<file path="config.mk">
export PLATFORM = asap7
export DESIGN_NAME = packed_matrix_row_streamer
export DESIGN_NICKNAME = d
export VERILOG_FILES = /design/src/rtl/pca_accel_pkg.sv /design/src/rtl/packed_matrix_row_streamer.sv
export SDC_FILE = /design/constraint.sdc
export NUM_CORES = 1
export LEC_CHECK = 0
export BUFFER_PORTS_ARGS = -buffer_cell BUFx2_ASAP7_75t_R
export CORE_ASPECT_RATIO = 0.5
export CORE_MARGIN = 1
export CORE_UTILIZATION = 56
export CORNER = TC
export CTS_CLUSTER_SIZE = 12
export DETAILED_ROUTE_END_ITERATION = 8
export PLACE_DENSITY = 0.88
export RECOVER_POWER = 25
export SLEW_MARGIN = 20
export SYNTH_ARGS = -nofsm -noshare
export SYNTH_HDL_FRONTEND = slang
export SYNTH_SLANG_ARGS = --single-unit
export TNS_END_PERCENT = 10
</file>
<file path="constraint.sdc">
# times in ps, capacitances in fF
create_clock -name clk -period 234 [get_ports clk]
set_input_delay 11.7 -clock clk [delete_from_list [all_inputs] [get_ports clk]]
set_output_delay 11.7 -clock clk [all_outputs]
set_load 2 [all_outputs]
</file>
<file path="src/rtl/pca_accel_pkg.sv">
// Shared constants and types for the PCA accelerator datapath blocks.
// Consumed by packed_matrix_row_streamer (optional macro: PCA_ROWSTREAM_DBUF_EN).
package pca_accel_pkg;

    localparam int PCA_MATRIX_SIZE = 4;
    localparam int PCA_DATA_WIDTH  = 8;

    typedef enum logic {
        IDLE  = 1'b0,
        DRAIN = 1'b1
    } rowstream_state_t;

endpackage

</file>
<file path="src/rtl/packed_matrix_row_streamer.sv">
// Streams a packed row-major matrix out one row per valid/ready beat.
// Define PCA_ROWSTREAM_DBUF_EN to add a pending matrix buffer for back-to-back throughput.
//
// state | meaning
// IDLE  | no active matrix, outputs driven 0
// DRAIN | active matrix being streamed, r_row is the row on out_row
module packed_matrix_row_streamer
    import pca_accel_pkg::*;
#(
    parameter int MATRIX_SIZE = PCA_MATRIX_SIZE,
    parameter int DATA_WIDTH  = PCA_DATA_WIDTH
) (
    input  logic                                            clk,
    input  logic                                            rst,
    input  logic [MATRIX_SIZE*MATRIX_SIZE*DATA_WIDTH-1:0]   in_data,
    input  logic                                            in_valid,
    output logic                                            in_ready,
    output logic [DATA_WIDTH-1:0]                           out_row [MATRIX_SIZE],
    output logic [$clog2(MATRIX_SIZE)-1:0]                  out_row_idx,
    output logic                                            out_last,
    output logic                                            out_valid,
    input  logic                                            out_ready
);

    localparam int                ROW_W    = $clog2(MATRIX_SIZE);
    localparam int                MAT_W    = MATRIX_SIZE*MATRIX_SIZE*DATA_WIDTH;
    localparam logic [ROW_W-1:0]  LAST_ROW = ROW_W'(MATRIX_SIZE-1);

    rowstream_state_t   r_state;
    rowstream_state_t   w_state_nxt;
    logic [MAT_W-1:0]   r_active;
    logic [ROW_W-1:0]   r_row;

    logic               w_in_fire;
    logic               w_out_fire;
    logic               w_row_last;
    logic               w_last_fire;
    logic               w_load_active;

    assign w_in_fire   = in_valid && in_ready;
    assign w_out_fire  = out_valid && out_ready;
    assign w_row_last  = (r_row == LAST_ROW);
    assign w_last_fire = w_out_fire && w_row_last;

`ifdef PCA_ROWSTREAM_DBUF_EN
    logic [MAT_W-1:0]   r_pend;
    logic               r_pend_valid;
    logic               w_reload;

    assign in_ready = !rst && !r_pend_valid;
    // Input goes straight to active when nothing is active or finishing with an empty pending slot.
    assign w_load_active = w_in_fire && ((r_state == IDLE) || (w_last_fire && !r_pend_valid));
    assign w_reload      = w_last_fire && (r_pend_valid || w_in_fire);

    always_ff @(posedge clk) begin
        if (rst) begin
            r_pend       <= '0;
            r_pend_valid <= 1'b0;
        end else if (w_last_fire && r_pend_valid) begin
            r_pend_valid <= 1'b0;
        end else if (w_in_fire && (r_state == DRAIN) && !w_last_fire) begin
            r_pend       <= in_data;
            r_pend_valid <= 1'b1;
        end
    end
`else
    logic               w_reload;

    assign in_ready      = !rst && (r_state == IDLE);
    assign w_load_active = w_in_fire;
    assign w_reload      = 1'b0;
`endif

    always_ff @(posedge clk) begin
        if (rst) begin
            r_state <= IDLE;
        end else begin
            r_state <= w_state_nxt;
        end
    end

    always_comb begin
        w_state_nxt = r_state;
        case (r_state)
            IDLE: begin
                if (w_in_fire) begin
                    w_state_nxt = DRAIN;
                end
            end
            DRAIN: begin
                if (w_last_fire && !w_reload) begin
                    w_state_nxt = IDLE;
                end
            end
            default: w_state_nxt = IDLE;
        endcase
    end

    always_ff @(posedge clk) begin
        if (rst) begin
            r_active <= '0;
            r_row    <= '0;
        end else begin
            if (w_load_active) begin
                r_active <= in_data;
`ifdef PCA_ROWSTREAM_DBUF_EN
            end else if (w_last_fire && r_pend_valid) begin
                r_active <= r_pend;
`endif
            end
            if (w_load_active || w_last_fire) begin
                r_row <= '0;
            end else if (w_out_fire) begin
                r_row <= r_row + 1'b1;
            end
        end
    end

    assign out_valid   = (r_state == DRAIN);
    assign out_row_idx = out_valid ? r_row : '0;
    assign out_last    = out_valid && w_row_last;

    for (genvar c = 0; c < MATRIX_SIZE; c++) begin : g_col
        assign out_row[c] = out_valid
            ? r_active[(int'(r_row)*MATRIX_SIZE + c + 1)*DATA_WIDTH - 1 -: DATA_WIDTH]
            : '0;
    end

endmodule

</file>
==> results of run 1 <==
[path summary, 6_finish.rpt]
kind | start | to | slack, ps | depth (start not counted)
max | r_row[0]$_SDFFE_PP0P_ | out_row[20] | -98 | 6
min | in_data[42] | r_active[42]$_SDFFE_PP0P_ | 0.6 | 5
max reg2reg | out_valid$_SDFF_PP0_ | r_active[118]$_SDFFE_PP0P_ | -11 | 4
min reg2reg | r_active[119]$_SDFFE_PP0P_ | r_active[119]$_SDFFE_PP0P_ | 96 | 3
[cells by family (layout without fill, tap and decap cells)]
kind of cell | count (synthesis) | in the layout | share of synthesized area
compound gates | 359 | 359 | 0.398
xor+xnor | 1 | 1 | 0.00164
buf+inv | 215 | 767 | 0.145
flops | 131 | 131 | 0.391
simple gates | 71 | 71 | 0.0636
[critical path: cells and delay by family (launching register included)]
kind	cells	cell delay (ps)
buffers and inverters	3	74
DFF	1	83
and+or+nand+nor	1	18
AOI/OAI and AO/OA	2	55
[layout make-up]
cell class | instances | area (um^2)
fillers | 553 | 26.0
clock buffers | 23 | 4.71
flip-flops and latches | 131 | 38.2
inverters | 134 | 5.96
multi-input cells | 431 | 45.8
well taps | 68 | 1.98
clock inverters | 8 | 0.758
repair buffers | 602 | 47.6
[metrics by stage]
stage	instance area (um^2)	utilization	setup slack (ps)	setup TNS, ps	std cells
after floorplan	97.6	-	25.5	0	777
after CTS	130	0.758	-82.9	-2668	1194
final	145	0.848	-97.9	-3179	1397
after global placement	106	0.622	4.83	0	953
after global routing	145	0.848	-100	-3275	1397
after detailed placement	106	0.622	3.08	0	953
[metal layers]
layer | up-vias | track usage
M1 | 3761 | -
M2 | 5332 | 0.344
M3 | 1488 | 0.279
M4 | 287 | 0.0825
M5 | 19 | 0.0503
M6 | 4 | 0.000263
M7 | - | 0.00153
[cell usage after synthesis (all sizes together)]
cell | count | area [um^2]
AND2 | 1 | 0.0875
AND3 | 1 | 0.0875
AO21 | 130 | 12.7
AOI21 | 1 | 0.117
BUF | 81 | 8.24
DFFHQN | 131 | 38.2
INV | 134 | 5.95
NAND2 | 65 | 5.69
NOR2 | 2 | 0.175
OA21 | 35 | 3.57
OA211 | 193 | 22.5
OR3 | 2 | 0.175
XNOR2 | 1 | 0.160
[state kept, by name, indices dropped and copies added (netlist names)]
name and cells:
r_active 128, r_row 2, out_valid 1
[power breakdown]
group | internal (mW) | switching [mW] | leakage [nW]
logic | 0.241 | 0.184 | 118
registers | 0.717 | 0.0289 | 29.5
clock network | 0.436 | 0.307 | 7.96
[what timing repair did]
item,4_1_cts,5_1_grt
gates resized for setup,52,15
setup endpoints to repair,36,67
endpoints found under the hold margin,131,85
pin swaps,1,2
hold buffers,200,203
setup buffers,3,0
cloned,7,0
==> results.sh, run 1 <==
export IMPL_cp_arrival_ps=320
export IMPL_ys_seq_area_frac=0.391
export IMPL_syn_cell_area_um2=97.6
export IMPL_grt_pass1_vias=8655
export IMPL_dr_wl_m3_um=1690
export IMPL_vias=10891
export IMPL_max_cap_violations=0
export IMPL_firstDrtPassIters=5
export IMPL_setup_viol=60
export IMPL_antenna_left=0
export IMPL_die_area_um2=234
export IMPL_fmax_mhz=3010
export IMPL_post_route_period_util=1.42
export IMPL_grt_max_degree=95
export IMPL_syn_inst=777
export IMPL_routed_wl_um=3760
export IMPL_coreArea_um2=171
export IMPL_dpl_hpwl_um=1680
export IMPL_antenna_cells=0
export IMPL_relSlewSlack=0.508
export IMPL_cp_max_fo=11
export IMPL_worst_slew_pin_slew_ps=157
export IMPL_finalWeightedCongestion=0.625
export IMPL_num_rows=34
export IMPL_cp_end_kind="output pin"
export IMPL_path_cells="BUFx6f -> BUFx16f -> NAND2x1 -> OA211x2 -> OA21x2 -> BUFx2"
export IMPL_cts_tree="done"
export IMPL_grt_use_total=0.154
export IMPL_cp_required_ps=222
export IMPL_hold_viol=0
export IMPL_port_buffers=168
export IMPL_die_y_um=11.3
export IMPL_syn2layout_area_growth_pct=48.5
export IMPL_via_per_inst=7.80
export IMPL_p_total_mw=1.91
export IMPL_hold_path_class="in2reg"
export IMPL_dr_first_iter_drc_count=455
export IMPL_rsz0062_at_grt="yes"
export IMPL_numCtsBuffers=17
export IMPL_wl_m2_um=1050
export IMPL_ys_warn_count=1
export IMPL_status="finished, violations left"
export IMPL_h_tree_depth=4
export IMPL_worstSetupPathType="reg2out"
export IMPL_yosys_cell_types_count=21
export IMPL_wire_per_inst_um=2.69
export IMPL_fin_ws_ps=-97.9
export IMPL_nets=1449
export IMPL_p_per_area_mw_per_mm2=13200
export IMPL_yosys_register_bits=131
export IMPL_clkLatencyLatePin_ps=83
export IMPL_violations="negative setup slack"
export IMPL_grt_ovfl_total=0
export IMPL_period_minus_slack_ps=332
export IMPL_grt_pass1_wl_um=4500
export IMPL_startpoint_type="flop"
export IMPL_io_pins=169
export IMPL_syn_num_nets=909
export IMPL_die_x_um=20.7
export IMPL_critPathMaxStageDelay_ps=83
export IMPL_route_m4_wl_um=749
export IMPL_root_buffer="BUFx4"
export IMPL_cts_clk_slew_worst_paths_ps=16
export IMPL_cts_sinks=131
export IMPL_drv_slew=0
export IMPL_top_layer="M7"
export IMPL_drive_gt1_frac=0.728
export IMPL_mostFrequentLayoutCell="BUFx2"
export IMPL_final_cell_mix="549 x BUFx2, 193 x OA211x2, 131 x INVx1, 129 x DFFHQNx1, 90 x AO21x2"
export IMPL_leakagePower_nw=155
export IMPL_initial_core_util=0.571
export IMPL_cp_slowest_cell="DFFHQNx3"
export IMPL_synth_area_per_cell_um2=0.126
export IMPL_peakVddDrop_uv=7290
export IMPL_hold_slack_ps=0.553
export IMPL_fin_skew_ps=5.05
export IMPL_drcViolationCount=0
export IMPL_cts_path_max_buffers=2
(Power assumes the default switching activity.)
==> run 2: changes to the inputs <==
--- a/config.mk
+++ b/config.mk
@@ -8,11 +8,11 @@
 export BUFFER_PORTS_ARGS = -buffer_cell BUFx2_ASAP7_75t_R
 export CORE_ASPECT_RATIO = 0.5
 export CORE_MARGIN = 1
-export CORE_UTILIZATION = 56
+export CORE_UTILIZATION = 40
 export CORNER = TC
 export CTS_CLUSTER_SIZE = 12
 export DETAILED_ROUTE_END_ITERATION = 8
-export PLACE_DENSITY = 0.88
+export PLACE_DENSITY = 0.68
 export RECOVER_POWER = 25
 export SLEW_MARGIN = 20
 export SYNTH_ARGS = -nofsm -noshare
==> constraint.sdc (replaced) <==
# times in ps, capacitances in fF
create_clock -name clk -period 420 [get_ports clk]
set_input_delay 21 -clock clk [delete_from_list [all_inputs] [get_ports clk]]
set_output_delay 21 -clock clk [all_outputs]
set_load 2 [all_outputs]
==> results.sh, run 2 (synthesis results as in run 1) <==
export IMPL_dpl_cell_count=955
export IMPL_mostFrequentLayoutCell="BUFx2"
export IMPL_critPathBufInv=2
export IMPL_finalWeightedCongestion=0.576
export IMPL_root_buffer="BUFx8"
export IMPL_coreArea_um2=238
export IMPL_critPathMaxStageDelay_ps=113
export IMPL_fmax_mhz=2690
export IMPL_cts_path_max_buffers=2
export IMPL_path_cells="BUFx6f -> OA211x2 -> OA21x2 -> BUFx2"
export IMPL_status="finished, violations left"
export IMPL_drv_slew=28
export IMPL_die_y_um=13.0
export IMPL_cp_arrival_ps=351
export IMPL_max_cap_violations=1
export IMPL_grt_max_degree=132
export IMPL_setup_viol=0
export IMPL_dr_first_iter_drc_count=301
export IMPL_cts_sinks=131
export IMPL_worstSetupPathType="reg2out"
export IMPL_final_cell_mix="482 x BUFx2, 193 x OA211x2, 131 x INVx1, 130 x DFFHQNx1, 90 x AO21x2"
export IMPL_grt_ovfl_total=0
export IMPL_rrSetupSlack_ps=48
export IMPL_largest_reg_flops=128
export IMPL_vias=9103
export IMPL_final_cells=1298
export IMPL_clkLatencyLatePin_ps=77
export IMPL_drive_gt1_frac=0.695
export IMPL_rsz0062_at_grt="no"
export IMPL_violations="max-capacitance violations, max-slew violations"
export IMPL_io_pins=169
export IMPL_p_total_mw=1.21
export IMPL_worst_slew_pin_slew_ps=324
export IMPL_startpoint_type="flop"
export IMPL_cts_clk_slew_worst_paths_ps=12
export IMPL_pwr_share_clk=0.498
export IMPL_nets=1337
export IMPL_internal_power_mw=0.944
export IMPL_pwr_share_seq=0.343
export IMPL_port_buffers=168
export IMPL_antenna_left=0
export IMPL_hold_slack_ps=2.16
export IMPL_syn2layout_area_growth_pct=39.9
export IMPL_initial_core_util=0.410
export IMPL_routed_wl_um=2710
export IMPL_via_per_inst=7.01
export IMPL_cp_top_family="flip-flops"
export IMPL_cp_slowest_cell="DFFHQNx3"
export IMPL_hold_viol=0
export IMPL_grt_pass1_vias=7851
export IMPL_num_rows=40
export IMPL_fin_tns_setup_ps=0
export IMPL_relSlewSlack=-0.0136
export IMPL_die_area_um2=314
export IMPL_leakagePower_nw=141
export IMPL_drcViolationCount=0
export IMPL_p_comb_frac=0.159
export IMPL_h_tree_depth=4
export IMPL_fin_skew_ps=5.03
export IMPL_grt_use_total=0.101
export IMPL_switching_share=0.222
export IMPL_post_route_period_util=0.886
export IMPL_period_minus_slack_ps=372
export IMPL_cp_required_ps=399
export IMPL_cp_end_kind="output pin"
export IMPL_max_flop_register="r_active"
export IMPL_die_x_um=24.1
export IMPL_cts_tree="done"
export IMPL_antenna_cells=0
export IMPL_grt_pass1_wl_um=3960
export IMPL_hold_path_class="in2reg"
export IMPL_cts_setup_buffers=0
export IMPL_firstDrtPassIters=4
export IMPL_cp_max_fo=31
export IMPL_numCtsBuffers=17
export IMPL_dpl_hpwl_um=1710
export IMPL_switching_power_mw=0.270
export IMPL_wire_per_inst_um=2.09
export IMPL_p_per_area_mw_per_mm2=8880
export IMPL_peakVddDrop_uv=5250
run 2: cell count changes in the layout (fill, tap and decap cells not counted), moves of 3 or more:
cell	delta
NAND2x2	-7
BUFx3	-19
BUFx10	-15
INVx5	-3
INVx3	-3
NAND2x1	+7
BUFx12f	-7
BUFx6f	-13
BUFx2	-67
BUFx16f	+15
run 2: tightest hold or removal path: cells and delay by family:
family          cells  cell delay, ps
buf+inv             3              48
compound gates      1              23
run 2: worst paths after layout:
check,start,cells after the start,end
worst max-delay path,r_row[0]$_SDFFE_PP0P_,4,out_row[13]
worst min-delay path,in_data[97],4,r_active[97]$_SDFFE_PP0P_
worst max register to register,out_valid$_SDFF_PP0_,4,r_active[84]$_SDFFE_PP0P_
worst min register to register,r_active[108]$_SDFFE_PP0P_,3,r_active[108]$_SDFFE_PP0P_
run 2: power by group through the flow:
stage / Clock (mW) / Combinational, mW / Sequential, mW
after floorplan: 0 / 0.118 / 0.421
after global routing: 0.619 / 0.202 / 0.417
after detailed placement: 0 / 0.142 / 0.425
final: 0.604 / 0.193 / 0.417
after global placement: 0 / 0.142 / 0.425
after CTS: 0.607 / 0.174 / 0.416
run 2: layer usage:
layer	GRT usage	vias to the layer above	wire (um)
M1	-	3538	-
M2	0.248	4748	1110
M3	0.172	654	1180
M4	0.0371	163	278
M5	0.0411	0	153
M6	0	0	0
M7	0	-	0
run 2: through the flow:
step / utilization / worst slack (ps) / area (um^2)
5_1_grt: 0.574 / 38.4 / 137
6_report: 0.574 / 47.7 / 137
3_3_place_gp: 0.443 / 134 / 105
4_1_cts: 0.540 / 50.3 / 129
2_1_floorplan: - / 210 / 97.6
3_5_place_dp: 0.443 / 133 / 105
run 2: repair_timing:
| action | in CTS | in global routing |
|---|---|---|
| hold buffers | 198 | 113 |
| resized for setup | 0 | 0 |
| hold endpoints to repair | 130 | 58 |
| setup endpoints to repair | 0 | 0 |
run 2: area by class of cell:
cell class / instances / area, um^2
Fill cell: 1187 / 101
Multi-Input combinational cell: 431 / 45.3
Tap cell: 80 / 2.33
Clock buffer: 32 / 8.65
Sequential cell: 131 / 38.2
Timing Repair Buffer: 490 / 36.2
Inverter: 134 / 5.96
